<file path="src/rtl/ula_pkg.sv">
// Shared types for the ula arbiter slice.
// Opcode and FSM state enums plus the datapath width.
package ula_pkg;

  localparam int W = 4;

  typedef enum logic [2:0] {
    OP_ADD = 3'b000,
    OP_SUB = 3'b001,
    OP_AND = 3'b010,
    OP_OR  = 3'b011,
    OP_XOR = 3'b100,
    OP_EQ  = 3'b101
  } op_e;

  typedef enum logic [1:0] {
    IDLE = 2'd0,
    EXEC = 2'd1,
    RESP = 2'd2
  } state_e;

endpackage

</file>
<file path="src/rtl/ula_arb_if.sv">
// Request/response bundle between two requesters,
// the arbiter and the result consumer.
interface ula_arb_if;
  import ula_pkg::*;

  logic         req0_valid;
  logic         req0_ready;
  logic [W-1:0] req0_a;
  logic [W-1:0] req0_b;
  logic [2:0]   req0_op;

  logic         req1_valid;
  logic         req1_ready;
  logic [W-1:0] req1_a;
  logic [W-1:0] req1_b;
  logic [2:0]   req1_op;

  logic         resp_valid;
  logic         resp_ready;
  logic         resp_id;
  logic [W-1:0] resp_r;
  logic         resp_zero;

  logic         busy;
  logic [7:0]   done_cnt;

  modport master (
    output req0_valid, req0_a, req0_b, req0_op,
    output req1_valid, req1_a, req1_b, req1_op,
    output resp_ready,
    input  req0_ready, req1_ready,
    input  resp_valid, resp_id, resp_r, resp_zero,
    input  busy, done_cnt
  );

  modport slave (
    input  req0_valid, req0_a, req0_b, req0_op,
    input  req1_valid, req1_a, req1_b, req1_op,
    input  resp_ready,
    output req0_ready, req1_ready,
    output resp_valid, resp_id, resp_r, resp_zero,
    output busy, done_cnt
  );

endinterface

</file>
<file path="src/rtl/ula.sv">
// Purely combinational 4-bit ula: add/sub/and/or/xor/eq.
// Unknown opcodes yield r=0 (zero flag set).
module ula
  import ula_pkg::*;
(
  input  logic [W-1:0] a,
  input  logic [W-1:0] b,
  input  logic [2:0]   op,
  output logic [W-1:0] r,
  output logic         zero
);

  always_comb begin
    r = '0;
    case (op)
      OP_ADD:  r = a + b;
      OP_SUB:  r = a - b;
      OP_AND:  r = a & b;
      OP_OR:   r = a | b;
      OP_XOR:  r = a ^ b;
      OP_EQ:   r = {{(W-1){1'b0}}, a == b};
      default: r = '0;
    endcase
    zero = (r == '0);
  end

endmodule

</file>
<file path="src/rtl/ula_arb.sv">
// Two-requester front end for a single shared ula,
// one operation in flight: IDLE -> EXEC -> RESP.
module ula_arb
  import ula_pkg::*;
#(
  parameter bit PRIO_FIXED = 1'b0
) (
  input logic     clk,
  input logic     rst_n,
  ula_arb_if.slave bus
);

  state_e       state_q, state_d;
  logic [W-1:0] a_q, a_d;
  logic [W-1:0] b_q, b_d;
  logic [2:0]   op_q, op_d;
  logic         id_q, id_d;
  logic         last_q, last_d;
  logic [W-1:0] r_q, r_d;
  logic         zero_q, zero_d;
  logic [7:0]   cnt_q, cnt_d;

  logic         idle;
  logic         gnt0;
  logic         gnt1;
  logic [W-1:0] ula_r;
  logic         ula_zero;

  ula u_ula (
    .a    (a_q),
    .b    (b_q),
    .op   (op_q),
    .r    (ula_r),
    .zero (ula_zero)
  );

  // ready is gated by rst_n so it stays low while reset is held
  always_comb begin
    idle = rst_n && (state_q == IDLE);
    if (PRIO_FIXED)
      gnt1 = bus.req1_valid && !bus.req0_valid;
    else
      gnt1 = bus.req1_valid &&
             (!bus.req0_valid || !last_q);
    gnt0 = bus.req0_valid && !gnt1;
  end

  assign bus.req0_ready = idle && gnt0;
  assign bus.req1_ready = idle && gnt1;

  always_comb begin
    state_d = state_q;
    a_d     = a_q;
    b_d     = b_q;
    op_d    = op_q;
    id_d    = id_q;
    last_d  = last_q;
    r_d     = r_q;
    zero_d  = zero_q;
    cnt_d   = cnt_q;
    unique case (state_q)
      IDLE: begin
        if (gnt0 || gnt1) begin
          a_d     = gnt1 ? bus.req1_a  : bus.req0_a;
          b_d     = gnt1 ? bus.req1_b  : bus.req0_b;
          op_d    = gnt1 ? bus.req1_op : bus.req0_op;
          id_d    = gnt1;
          last_d  = gnt1;
          state_d = EXEC;
        end
      end
      EXEC: begin
        r_d     = ula_r;
        zero_d  = ula_zero;
        state_d = RESP;
      end
      RESP: begin
        if (bus.resp_ready) begin
          cnt_d   = cnt_q + 8'd1;
          state_d = IDLE;
        end
      end
      default: state_d = IDLE;
    endcase
  end

  always_ff @(posedge clk or negedge rst_n) begin
    if (!rst_n) begin
      state_q <= IDLE;
      a_q     <= '0;
      b_q     <= '0;
      op_q    <= '0;
      id_q    <= 1'b0;
      last_q  <= 1'b1;
      r_q     <= '0;
      zero_q  <= 1'b0;
      cnt_q   <= '0;
    end else begin
      state_q <= state_d;
      a_q     <= a_d;
      b_q     <= b_d;
      op_q    <= op_d;
      id_q    <= id_d;
      last_q  <= last_d;
      r_q     <= r_d;
      zero_q  <= zero_d;
      cnt_q   <= cnt_d;
    end
  end

  assign bus.resp_valid = (state_q == RESP);
  assign bus.resp_r     = r_q;
  assign bus.resp_zero  = zero_q;
  assign bus.resp_id    = id_q;
  assign bus.busy       = (state_q != IDLE);
  assign bus.done_cnt   = cnt_q;

endmodule

</file>
<file path="src/flat_wrapper.sv">
// flat-port wrapper written by rule: the top's interface ports become plain ports
module ula_arb_flat import ula_pkg::*;
#(
  parameter bit PRIO_FIXED = 1'b0
)
  (clk, rst_n, bus_req0_valid, bus_req0_a, bus_req0_b, bus_req0_op, bus_req1_valid, bus_req1_a, bus_req1_b, bus_req1_op, bus_resp_ready, bus_req0_ready, bus_req1_ready, bus_resp_valid, bus_resp_id, bus_resp_r, bus_resp_zero, bus_busy, bus_done_cnt);
  ula_arb_if bus_i ();
  input logic clk;
  input logic rst_n;
  input wire logic [$bits(bus_i.req0_valid)-1:0] bus_req0_valid;
  input wire logic [$bits(bus_i.req0_a)-1:0] bus_req0_a;
  input wire logic [$bits(bus_i.req0_b)-1:0] bus_req0_b;
  input wire logic [$bits(bus_i.req0_op)-1:0] bus_req0_op;
  input wire logic [$bits(bus_i.req1_valid)-1:0] bus_req1_valid;
  input wire logic [$bits(bus_i.req1_a)-1:0] bus_req1_a;
  input wire logic [$bits(bus_i.req1_b)-1:0] bus_req1_b;
  input wire logic [$bits(bus_i.req1_op)-1:0] bus_req1_op;
  input wire logic [$bits(bus_i.resp_ready)-1:0] bus_resp_ready;
  output wire logic [$bits(bus_i.req0_ready)-1:0] bus_req0_ready;
  output wire logic [$bits(bus_i.req1_ready)-1:0] bus_req1_ready;
  output wire logic [$bits(bus_i.resp_valid)-1:0] bus_resp_valid;
  output wire logic [$bits(bus_i.resp_id)-1:0] bus_resp_id;
  output wire logic [$bits(bus_i.resp_r)-1:0] bus_resp_r;
  output wire logic [$bits(bus_i.resp_zero)-1:0] bus_resp_zero;
  output wire logic [$bits(bus_i.busy)-1:0] bus_busy;
  output wire logic [$bits(bus_i.done_cnt)-1:0] bus_done_cnt;
  assign bus_i.req0_valid = bus_req0_valid;
  assign bus_i.req0_a = bus_req0_a;
  assign bus_i.req0_b = bus_req0_b;
  assign bus_i.req0_op = bus_req0_op;
  assign bus_i.req1_valid = bus_req1_valid;
  assign bus_i.req1_a = bus_req1_a;
  assign bus_i.req1_b = bus_req1_b;
  assign bus_i.req1_op = bus_req1_op;
  assign bus_i.resp_ready = bus_resp_ready;
  assign bus_req0_ready = bus_i.req0_ready;
  assign bus_req1_ready = bus_i.req1_ready;
  assign bus_resp_valid = bus_i.resp_valid;
  assign bus_resp_id = bus_i.resp_id;
  assign bus_resp_r = bus_i.resp_r;
  assign bus_resp_zero = bus_i.resp_zero;
  assign bus_busy = bus_i.busy;
  assign bus_done_cnt = bus_i.done_cnt;
  ula_arb #(.PRIO_FIXED(PRIO_FIXED)) u_core (.clk(clk), .rst_n(rst_n), .bus(bus_i));
endmodule
</file>
<file path="config.mk">
export PLATFORM = asap7
export DESIGN_NAME = ula_arb_flat
export DESIGN_NICKNAME = d
export VERILOG_FILES = /design/src/rtl/ula_pkg.sv /design/src/rtl/ula_arb_if.sv /design/src/rtl/ula.sv /design/src/rtl/ula_arb.sv /design/src/flat_wrapper.sv
export SDC_FILE = /design/constraint.sdc
export NUM_CORES = 1
export LEC_CHECK = 0
export BUFFER_PORTS_ARGS = -buffer_cell BUFx2_ASAP7_75t_R
export CORE_UTILIZATION = 50
export CORNER = TC
export DETAILED_ROUTE_END_ITERATION = 6
export GPL_TIMING_DRIVEN = 0
export PLACE_DENSITY = 0.78
export SLEW_MARGIN = 5
export SYNTH_ARGS = -nofsm -noshare
export SYNTH_HDL_FRONTEND = slang
export SYNTH_HIERARCHICAL = 1
export SYNTH_MINIMUM_KEEP_SIZE = 0
export SYNTH_SLANG_ARGS = --single-unit
</file>
<file path="constraint.sdc">
# times in ps, capacitances in fF
create_clock -name clk -period 320 [get_ports clk]
set_input_delay 0 -clock clk [delete_from_list [all_inputs] [get_ports clk]]
set_output_delay 0 -clock clk [all_outputs]
set_load 0.5 [all_outputs]
</file>
## Word-level counts from Yosys, hierarchy flattened

Cells that the tools add are included.

- Flip-flop bits (word level): 28
- Word-level logic and storage cells: 49

- Bitwise operators: 3
- Eq/ne operators: 10
- Add/subtract/negate cells: 3
- Reductions and logical operators: 17
- Muxes and demuxes: 7

Operators by type and width:

| cell | number |
|---|---|
| 4-bit case mux with 6 select lines | 1 |
| 8-bit by 1-bit adder with 8-bit output (second input constant) | 1 |
| 4-bit two-way mux | 2 |
| 3-bit by 2-bit equality test with 1-bit output (second input constant) | 2 |
| 3-bit equality test (second input constant) | 2 |
| 2-bit case mux with 3 select lines | 1 |
| 2-bit AND reduction | 3 |
| 1-bit logical AND | 5 |
| 4-bit adder | 1 |
| 4-bit bitwise AND | 1 |
| 4-bit equality test | 1 |
| 4-bit zero test | 1 |
| 2-bit two-way mux | 2 |
| 2-bit inequality test (second input constant) | 2 |
| 4-bit bitwise OR | 1 |
| 4-bit subtractor | 1 |
| 4-bit XOR | 1 |
| 3-bit by 1-bit equality test with 1-bit output (second input constant) | 1 |
| 1-bit zero test | 3 |
| 3-bit zero test | 1 |
| 3-bit two-way mux | 1 |
| 2-bit by 1-bit equality test with 1-bit output (second input constant) | 1 |
| 2-bit equality test (second input constant) | 1 |
| 2-bit zero test | 1 |
| 2 further kinds | 3 |

## Depth between registers and ports, before layout

Gate-level depths: netlist of run 1.

- Depth after elaboration: 8
- Gate-level depth with buffers: 11

## Hierarchy

Netlist of run 1, hierarchy kept.

Modules (own cells, without submodules):

| module | sequential area each (µm²) | instances | area each (µm²) | cells each |
|---|---|---|---|---|
| ula_arb | 10.614 | 1 | 20.339 | 136 |
| ula | 0.000 | 1 | 6.386 | 58 |

## Least setup slack after synthesis of run 1

Ideal clock, no wire load.

- Path kind: reg2reg
- Start point: register u_core.b_q[0]
- End point: register u_core.zero_q (netlist: u_core/bus.resp_zero)
- Period minus slack after synthesis: 327.5 ps
- Data arrival time: 308.1 ps
- Required time: 300.6 ps
- Path buffers: 0
- Setup time: 19.4 ps
- Cell stages (with the launch flop): 12
- Setup slack: -7.5 ps
- Cells stage by stage: DFFASRHQNx1 -> INVx1 -> AND2x2 -> FAx1 -> INVx1 -> FAx1 -> INVx1 -> AO22x1 -> AO21x2 -> OR3x1 -> NOR2x2 -> AO21x1

- Word-level cells in the longest chain between the ends: 3

Ends and longest elaborated chain:

| item | RTL line | RTL |
|---|---|---|
| start: declaration | ula_arb.sv:15 | `logic [W-1:0] b_q, b_d;` |
| start signal: assignment | ula_arb.sv:91 | `b_q <= '0;` |
| start signal: assignment | ula_arb.sv:101 | `b_q <= b_d;` |
| 4-bit subtractor / 4-bit adder (equally long branches) | ula.sv:17, ula.sv:16 |  |
| 4-bit case mux with 6 select lines * | ula.sv:15 | `case (op)` |
| net u_core.ula_r[2] | ula_arb.sv:26 | `logic [W-1:0] ula_r;` |
| 4-bit zero test * | ula.sv:24 | `zero = (r == '0);` |
| net u_core.ula_zero | ula_arb.sv:27 | `logic ula_zero;` |
| end signal: assignment | ula_arb.sv:106 | `zero_q <= zero_d;` |
| end: declaration | ula_arb.sv:20 | `logic zero_q, zero_d;` |

Mark *: on every way through the listed nets, which the timed path passes. The rest lies on a longest branch.
A chain may end at the register's enable or synchronous reset.

## Final worst setup path of run 1

- Start point: register u_core.a_q[0]
- End point: register u_core.zero_q (netlist: u_core/bus.resp_zero)

- Word-level cells in the longest chain between the ends: 3

Ends and longest elaborated chain:

| item | RTL line | RTL |
|---|---|---|
| start: declaration | ula_arb.sv:14 | `logic [W-1:0] a_q, a_d;` |
| start signal: assignment | ula_arb.sv:90 | `a_q <= '0;` |
| start signal: assignment | ula_arb.sv:100 | `a_q <= a_d;` |
| 4-bit subtractor / 4-bit adder (equally long branches) | ula.sv:17, ula.sv:16 |  |
| 4-bit case mux with 6 select lines * | ula.sv:15 |  |
| net u_core.ula_r[2] | ula_arb.sv:26 |  |
| 4-bit zero test * | ula.sv:24 |  |
| net u_core.ula_zero | ula_arb.sv:27 |  |

Marked as above.

==> results of run 1 <==
## synth_stat cells (2+ instances only)
library cell | count | area (um^2)
AND2x2 | 15 | 1.312
AND3x1 | 2 | 0.1750
AO21x1 | 21 | 1.837
AO21x2 | 3 | 0.3062
AO32x1 | 2 | 0.2333
AOI21x1 | 2 | 0.2333
BUFx2 | 3 | 0.2187
BUFx6f | 4 | 0.5832
DFFASRHQNx1 | 28 | 10.61
FAx1 | 3 | 0.6124
INVx1 | 39 | 1.706
MAJx2 | 2 | 0.2624
NAND2x1 | 4 | 0.3499
NOR2x1 | 8 | 0.6998
NOR2x2 | 2 | 0.2916
OA22x2 | 12 | 1.750
OAI21x1 | 5 | 0.5832
OAI22x1 | 2 | 0.2916
OR3x1 | 6 | 0.5249
OR4x1 | 2 | 0.2041
OR5x1 | 2 | 0.2333
XNOR2x1 | 3 | 0.5249
XNOR2x2 | 7 | 1.123
XOR2x2 | 2 | 0.3208
## metal layers
layer | vias up | wire length [um] | track usage
M1 | 864 | - | -
M2 | 1160 | 182 | 0.1580
M3 | 110 | 272 | 0.1679
M4 | 19 | 48 | 0.02672
M5 | 0 | 19 | 0.02839
M6 | 0 | 0 | 0
M7 | - | 0 | 0
## stage by stage
step / util / setup slack, ps / hold slack (ps) / cell area, um^2
floorplan: - / -2.239 / -26.67 / 27.92
finish: 0.7348 / -8.770 / 7.531 / 37.32
global route: 0.7348 / -23.56 / 9.178 / 37.32
detailed placement: 0.6427 / -17.57 / 26.69 / 32.64
global placement: 0.6427 / -15.51 / 26.55 / 32.64
CTS: 0.7313 / -12.36 / 3.618 / 37.15
## report_power, final
part,switching [W],internal [W],total (W)
combinational,0.000251,0.000292,0.000543
sequential,0.0000352,0.000176,0.000212
clock,0.0000334,0.0000112,0.0000446
## final cells by class
class / instances / share of cell area
multi-input combinational: 117 / 0.3609
sequential: 28 / 0.2844
timing repair buffer: 102 / 0.2008
inverter: 40 / 0.04883
tap: 52 / 0.04062
tie: 28 / 0.03281
buffer: 8 / 0.02383
clock buffer: 3 / 0.005859
clock inverter: 1 / 0.001953
## what timing repair did
action                     in CTS  in global routing
setup buffers                   2                  2
setup endpoints to repair       1                  1
hold buffers                   54                  0
resized for setup               4                  0
hold endpoints to repair       41                  0
pin swaps                       3                  2
## cells in the final DEF (no fill, tap or decap), types with 2 or more instances in the layout
cell	instances
INVx2	5
TIEHIx1	28
OR5x1	2
DFFASRHQNx1	28
OAI22x1	2
MAJx2	2
OR4x1	2
BUFx6f	4
AOI21x1	2
OA22x2	12
INVx1	35
AND2x2	14
OAI21x1	5
XNOR2x1	3
NOR2x2	2
FAx1	3
BUFx2	104
AO32x1	2
OR3x1	6
BUFx3	5
XNOR2x2	7
AND3x1	2
AO21x2	3
AO21x1	21
XOR2x2	2
NAND2x1	4
NOR2x1	8
## worst max-delay path, stage by stage (launching register included)
cell and delay, ps:
DFFASRHQNx1 71, INVx2 13, AND2x4 21, FAx1 16, INVx1 19, FAx1 49
INVx1 11, AO22x1 26, AO21x2 25, OR3x1 33, NOR2x2 11, AO21x1 18
## state kept, by name (all words and copies together), names as in the netlist
| register | count |
|---|---|
| u_core/op_q | 3 |
| u_core/bus.resp_zero | 1 |
| u_core/state_q | 2 |
| u_core/bus.resp_id | 1 |
| u_core/b_q | 4 |
| u_core/bus.done_cnt | 8 |
| u_core/last_q | 1 |
| u_core/a_q | 4 |
| u_core/bus.resp_r | 4 |
## how the worst min path moves through the flow
stage          depth (start not counted)            endpoint      startpoint
5_1_grt                                5       u_core/last_q  bus_req0_valid
4_1_cts                                5       u_core/last_q  bus_req0_valid
3_3_place_gp                           1  u_core/bus.resp_id           rst_n
6_report                               4  u_core/bus.resp_id           rst_n
2_1_floorplan                          0       u_core/last_q           rst_n
3_5_place_dp                           1  u_core/bus.resp_id           rst_n
## cell families after synthesis
kind of cell               share of synthesized area
AOI/OAI and AO/OA                             0.2220
adders and majority gates                    0.03273
xor gates and xnor gates                     0.08020
other                                       0.001637
DFF                                           0.3972
buffers and inverters                        0.09929
and+or+nand+nor                               0.1669
==> impl_results.md, run 1 <==
* Outcome: finished with violations
* Failing checks: setup timing
* Die Footprint at 86.68 um^2
* Root Buffer: BUFx2
* H-tree Lvls at 1
* Fin. Hold Viols at 0
* Iteration-0 DRC Markers at 37
* WP data arrival at 369 ps
* Final period demand of the worst path at 328.8 ps
* P_leak at 25.13 nW
* Wire per inst at 1.375 um
* Max Slew Vio Count at 0
* Kind of critical path: flop to flop
* Power Density at 21400 mW/mm^2
* Horiz. Die Dim at 9.310 um
* Max cap viols at 0
* Dpl hpwl at 364.6 um
* Die Ht at 9.310 um
* Hold Path Class: input port to asynchronous set/reset pin
* Sequential Area at 10.61 um^2
* Number of diodes at 0
* Req. time, crit path at 360 ps
* Unique masters post-synth at 39
* Startpoint Class: flop
* Syn avg cell area at 0.1378 um^2
* Initial Utilization at 0.5261
* ANT nets after route at 0
* Vias per cell at 5.681
* I/O pins at 45
* Worst Setup SP: u_core/a_q[0]
* Crit share post-route at 1.027
* Final setup skew at 5.537 ps
* Slew @ Worst Pin at 127.2 ps
* Yosys reg bits at 28
* Nets at 358
* Final TNS setup at -8.770 ps
* Setup Viol. Count Final at 1
* R2r worst-path depth at 11
* Critical path capture point type: flop
* Clock insertion delay at the later pin of the skew report at 54 ps
* Post-route setup slack at -8.770 ps
* Placeable Area at 50.80 um^2
* RR Endpoint: u_core/bus.resp_zero
* CTS max path bufs at 2
* TritonRoute pass-1 iters at 3
* RePlAce Congestion at 0.5256
* Peak VDD IR at 4706 uV
* Worst R2R Setup Slack at -9 ps
* Layout Area Growth over Synthesis at 39.66%
* Largest net degree at the start of global routing at 29
* Global-route wire length before repair at 901 um
* Placed instance count at 317
* RSZ-0062 raised after global routing: yes
* Via count at 2153
* Ys async rst share at 1.000
* Cts bufs inserted at 3
* CTS clock-pin slew for the worst setup and hold paths at 52 ps
* RR Startpoint: u_core/a_q[0]
* CP endpoint: u_core/bus.resp_zero
* Worst slew margin at 0.6025
* Fmax at 3042 MHz
* Sink Count at 28
* Total power at 0.0007989 W
* DRC Markers at 0
* # fillers at 269
* Mapped Cells at 194
* Yosys warnings at 34
* Vias in the first global route at 2145
* Port Buffer Count at 44
* Final Non-Filler Cells at 379
* Share of layout cells above drive strength 1 at 0.5199
* Total GRT Usage at 0.07849
* CTS tree: done
* Area of the multi-input gates at 13.47 um^2
* Row count at 26
* Syn Std Cell Area at 26.73 um^2
* Sequential-to-total area share from yosys stat at 0.3972
* Critical path peak fanout at 2
* Total routed wirelength at 521 um
* Ys flop type: DFFASRHQNx1
* Gr ovfl total at 0
No activity file was read; power rests on OpenSTA's default activity.
==> run 2: changes to the inputs <==
--- a/config.mk
+++ b/config.mk
@@ -6,6 +6,7 @@
 export NUM_CORES = 1
 export LEC_CHECK = 0
 export BUFFER_PORTS_ARGS = -buffer_cell BUFx2_ASAP7_75t_R
+export CORE_MARGIN = 3
 export CORE_UTILIZATION = 50
 export CORNER = TC
 export DETAILED_ROUTE_END_ITERATION = 6
==> run 2 against run 1 <==
Sequential power is essentially flat; worst hold slack gained 1.9 ps; combinational power is essentially flat; cell count shrank 0.26%; largest cell class unchanged; wire length grew 26%; sequential share of layout area grew 0.067 points; first-iteration DRC count grew 57%; the flow still finishes with violations (setup timing).
==> impl_results.md, run 2 (synthesized netlist as in run 1, its figures left out) <==
* # fillers at 256 (-4.8%)
* Port Buffer Count at 44 (unchanged)
* Vias per cell at 5.894 (+3.8%)
* Number of diodes at 0 (unchanged)
* Crit share post-route at 1.027 (about the same)
* Die Ht at 13.31 um (+43%)
* Clock insertion delay at the later pin of the skew report at 55 ps (about the same)
* Wire per inst at 1.735 um (+26%)
* Startpoint Class: flop
* Die Footprint at 177.2 um^2 (+100%)
* I/O pins at 45 (unchanged)
* CTS max path bufs at 2 (unchanged)
* Gr ovfl total at 0 (unchanged)
* Hold Path Class: input port to asynchronous set/reset pin
* Largest net degree at the start of global routing at 29 (unchanged)
* Total power at 0.0008023 W (+0.42%)
* CTS clock-pin slew for the worst setup and hold paths at 53 ps (about the same)
* TritonRoute pass-1 iters at 2 (-1)
* Share of layout cells above drive strength 1 at 0.5184 (-0.001473)
* Outcome: finished with violations
* Peak VDD IR at 4761 uV (+1.2%)
* Sink Count at 28 (unchanged)
* DRC Markers at 0 (unchanged)
* P_leak at 25.02 nW (-0.42%)
* Wire length on M2 at 208 um (+14%)
* Row count at 26 (unchanged)
* Area of the multi-input gates at 13.47 um^2 (unchanged)
* Via count at 2228 (+3.5%)
* Fin. Hold Viols at 0 (unchanged)
* Largest register FFs at 8 (unchanged)
* Total routed wirelength at 656 um (+26%)
* R2r worst-path depth at 11 (unchanged)
* Critical path peak fanout at 2 (unchanged)
* Max Slew Vio Count at 0 (unchanged)
* Core Util, Final at 0.7331 (-0.001723)
* Dpl hpwl at 455 um (+25%)
* Iteration-0 DRC Markers at 58 (+57%)
* Slew @ Worst Pin at 124.6 ps (-2.625 ps)
* M4 wire length at 108 um (+130%)
* Worst slew margin at 0.6107 (+0.008203)
* Req. time, crit path at 360 ps (about the same)
* Layout Area Growth over Synthesis at 39.34%
* Initial Utilization at 0.5261 (unchanged)
* Kind of critical path: flop to flop
* RR Startpoint: u_core/a_q[0]
* Routed wl M3 at 312 um (+15%)
* Setup Viol. Count Final at 1 (unchanged)
* Sequential Area at 10.61 um^2 (unchanged)
* CTS tree: done
* Total GRT Usage at 0.04501 (-0.03348)
* Final setup skew at 6.795 ps (+1.258 ps)
* Post-route setup slack at -8.595 ps (+0.1754 ps)
* RePlAce Congestion at 0.5383 (+2.4%)
* WP data arrival at 368 ps (about the same)
* Final TNS setup at -8.595 ps (+0.1754 ps)
* Vias in the first global route at 2169 (+1.1%)
* Most frequent cells in the layout: 104 x BUFx2, 35 x INVx1, 28 x DFFASRHQNx1, 28 x TIEHIx1, 21 x AO21x1
* Commonest non-fill, non-tap cell in the layout: BUFx2
* Fmax at 3043 MHz (about the same)
* RR Endpoint: u_core/bus.resp_zero
* Nets at 357 (-0.28%)
* RSZ-0062 raised after global routing: yes
* H-tree Lvls at 1 (unchanged)
* Final period demand of the worst path at 328.6 ps (-0.1754 ps)
* Max cap viols at 0 (unchanged)
* Root Buffer: BUFx2
* Failing checks: setup timing
* Cts bufs inserted at 3 (unchanged)
* Worst R2R Setup Slack at -9 ps (about the same)
* Placeable Area at 50.80 um^2 (unchanged)
* Global-route wire length before repair at 1050 um (+17%)
* Horiz. Die Dim at 13.31 um (+43%)
* ANT nets after route at 0 (unchanged)
* Power Density at 21540 mW/mm^2 (+0.65%)
* Critical path capture point type: flop
==> run 2: cell types whose count changed in the layout (fill, tap and decap cells not counted) <==
cell / delta
BUFx3: -1
==> run 2: power by group <==
| group | total, W | internal [W] | switching, W |
|---|---|---|---|
| Clock | 0.0000449 | 0.0000112 | 0.0000337 |
| Combinational | 0.000545 | 0.000290 | 0.000256 |
| Sequential | 0.000212 | 0.000176 | 0.0000358 |
==> run 2: repair_timing <==
action                                  in CTS  in global routing
hold buffers                                54                  0
hold endpoints to repair                    41                  0
endpoints found under the setup margin       1                  1
setup buffers                                3                  0
gates resized for setup                      4                  0
pin swaps                                    3                  2
==> run 2: area by class of cell <==
| class | instances | share of cell area |
|---|---|---|
| buffer | 8 | 0.02388 |
| clock buffer | 3 | 0.005873 |
| sequential | 28 | 0.2850 |
| timing repair buffer | 101 | 0.1989 |
| tie | 28 | 0.03289 |
| multi-input combinational | 117 | 0.3618 |
| clock inverter | 1 | 0.001958 |
| inverter | 40 | 0.04894 |
| tap | 52 | 0.04072 |
==> run 2: worst max-delay path, stage by stage, from the launching register on <==
cell and delay [ps]:
DFFASRHQNx1 70, INVx2 13, AND2x4 21, FAx1 16
INVx1 19, FAx1 49, INVx1 11, AO22x1 27
AO21x2 25, OR3x1 33, NOR2x2 11, AO21x1 18
==> run 2: worst max path at each step <==
stage	startpoint	endpoint	slack, ps	depth (start not counted)
2_1_floorplan	u_core/b_q[0]	u_core/bus.resp_zero	-2	11
3_3_place_gp	u_core/a_q[0]	u_core/bus.resp_zero	-14	11
3_5_place_dp	u_core/a_q[0]	u_core/bus.resp_zero	-18	11
4_1_cts	u_core/a_q[0]	u_core/bus.resp_zero	-9	11
5_1_grt	u_core/a_q[0]	u_core/bus.resp_zero	-22	11
6_report	u_core/a_q[0]	u_core/bus.resp_zero	-9	11
==> run 2: stage by stage <==
step | hold WS [ps] | cells | worst slack, ps | area (um^2)
floorplan | -26.67 | 221 | -2.239 | 27.92
global placement | 26.35 | 317 | -14.35 | 32.64
detailed placement | 26.77 | 317 | -18.24 | 32.64
CTS | 5.029 | 378 | -9.213 | 37.24
global route | 8.692 | 378 | -21.66 | 37.24
finish | 9.438 | 378 | -8.595 | 37.24
==> run 2: metal layers <==
layer	vias to the layer above	GRT usage	part of all wire
M4	23	0.03059	0.16
M5	0	0.01464	0.041
M3	155	0.08981	0.48
M6	0	0	0
M1	864	-	-
M7	-	0	0
M2	1186	0.08472	0.32
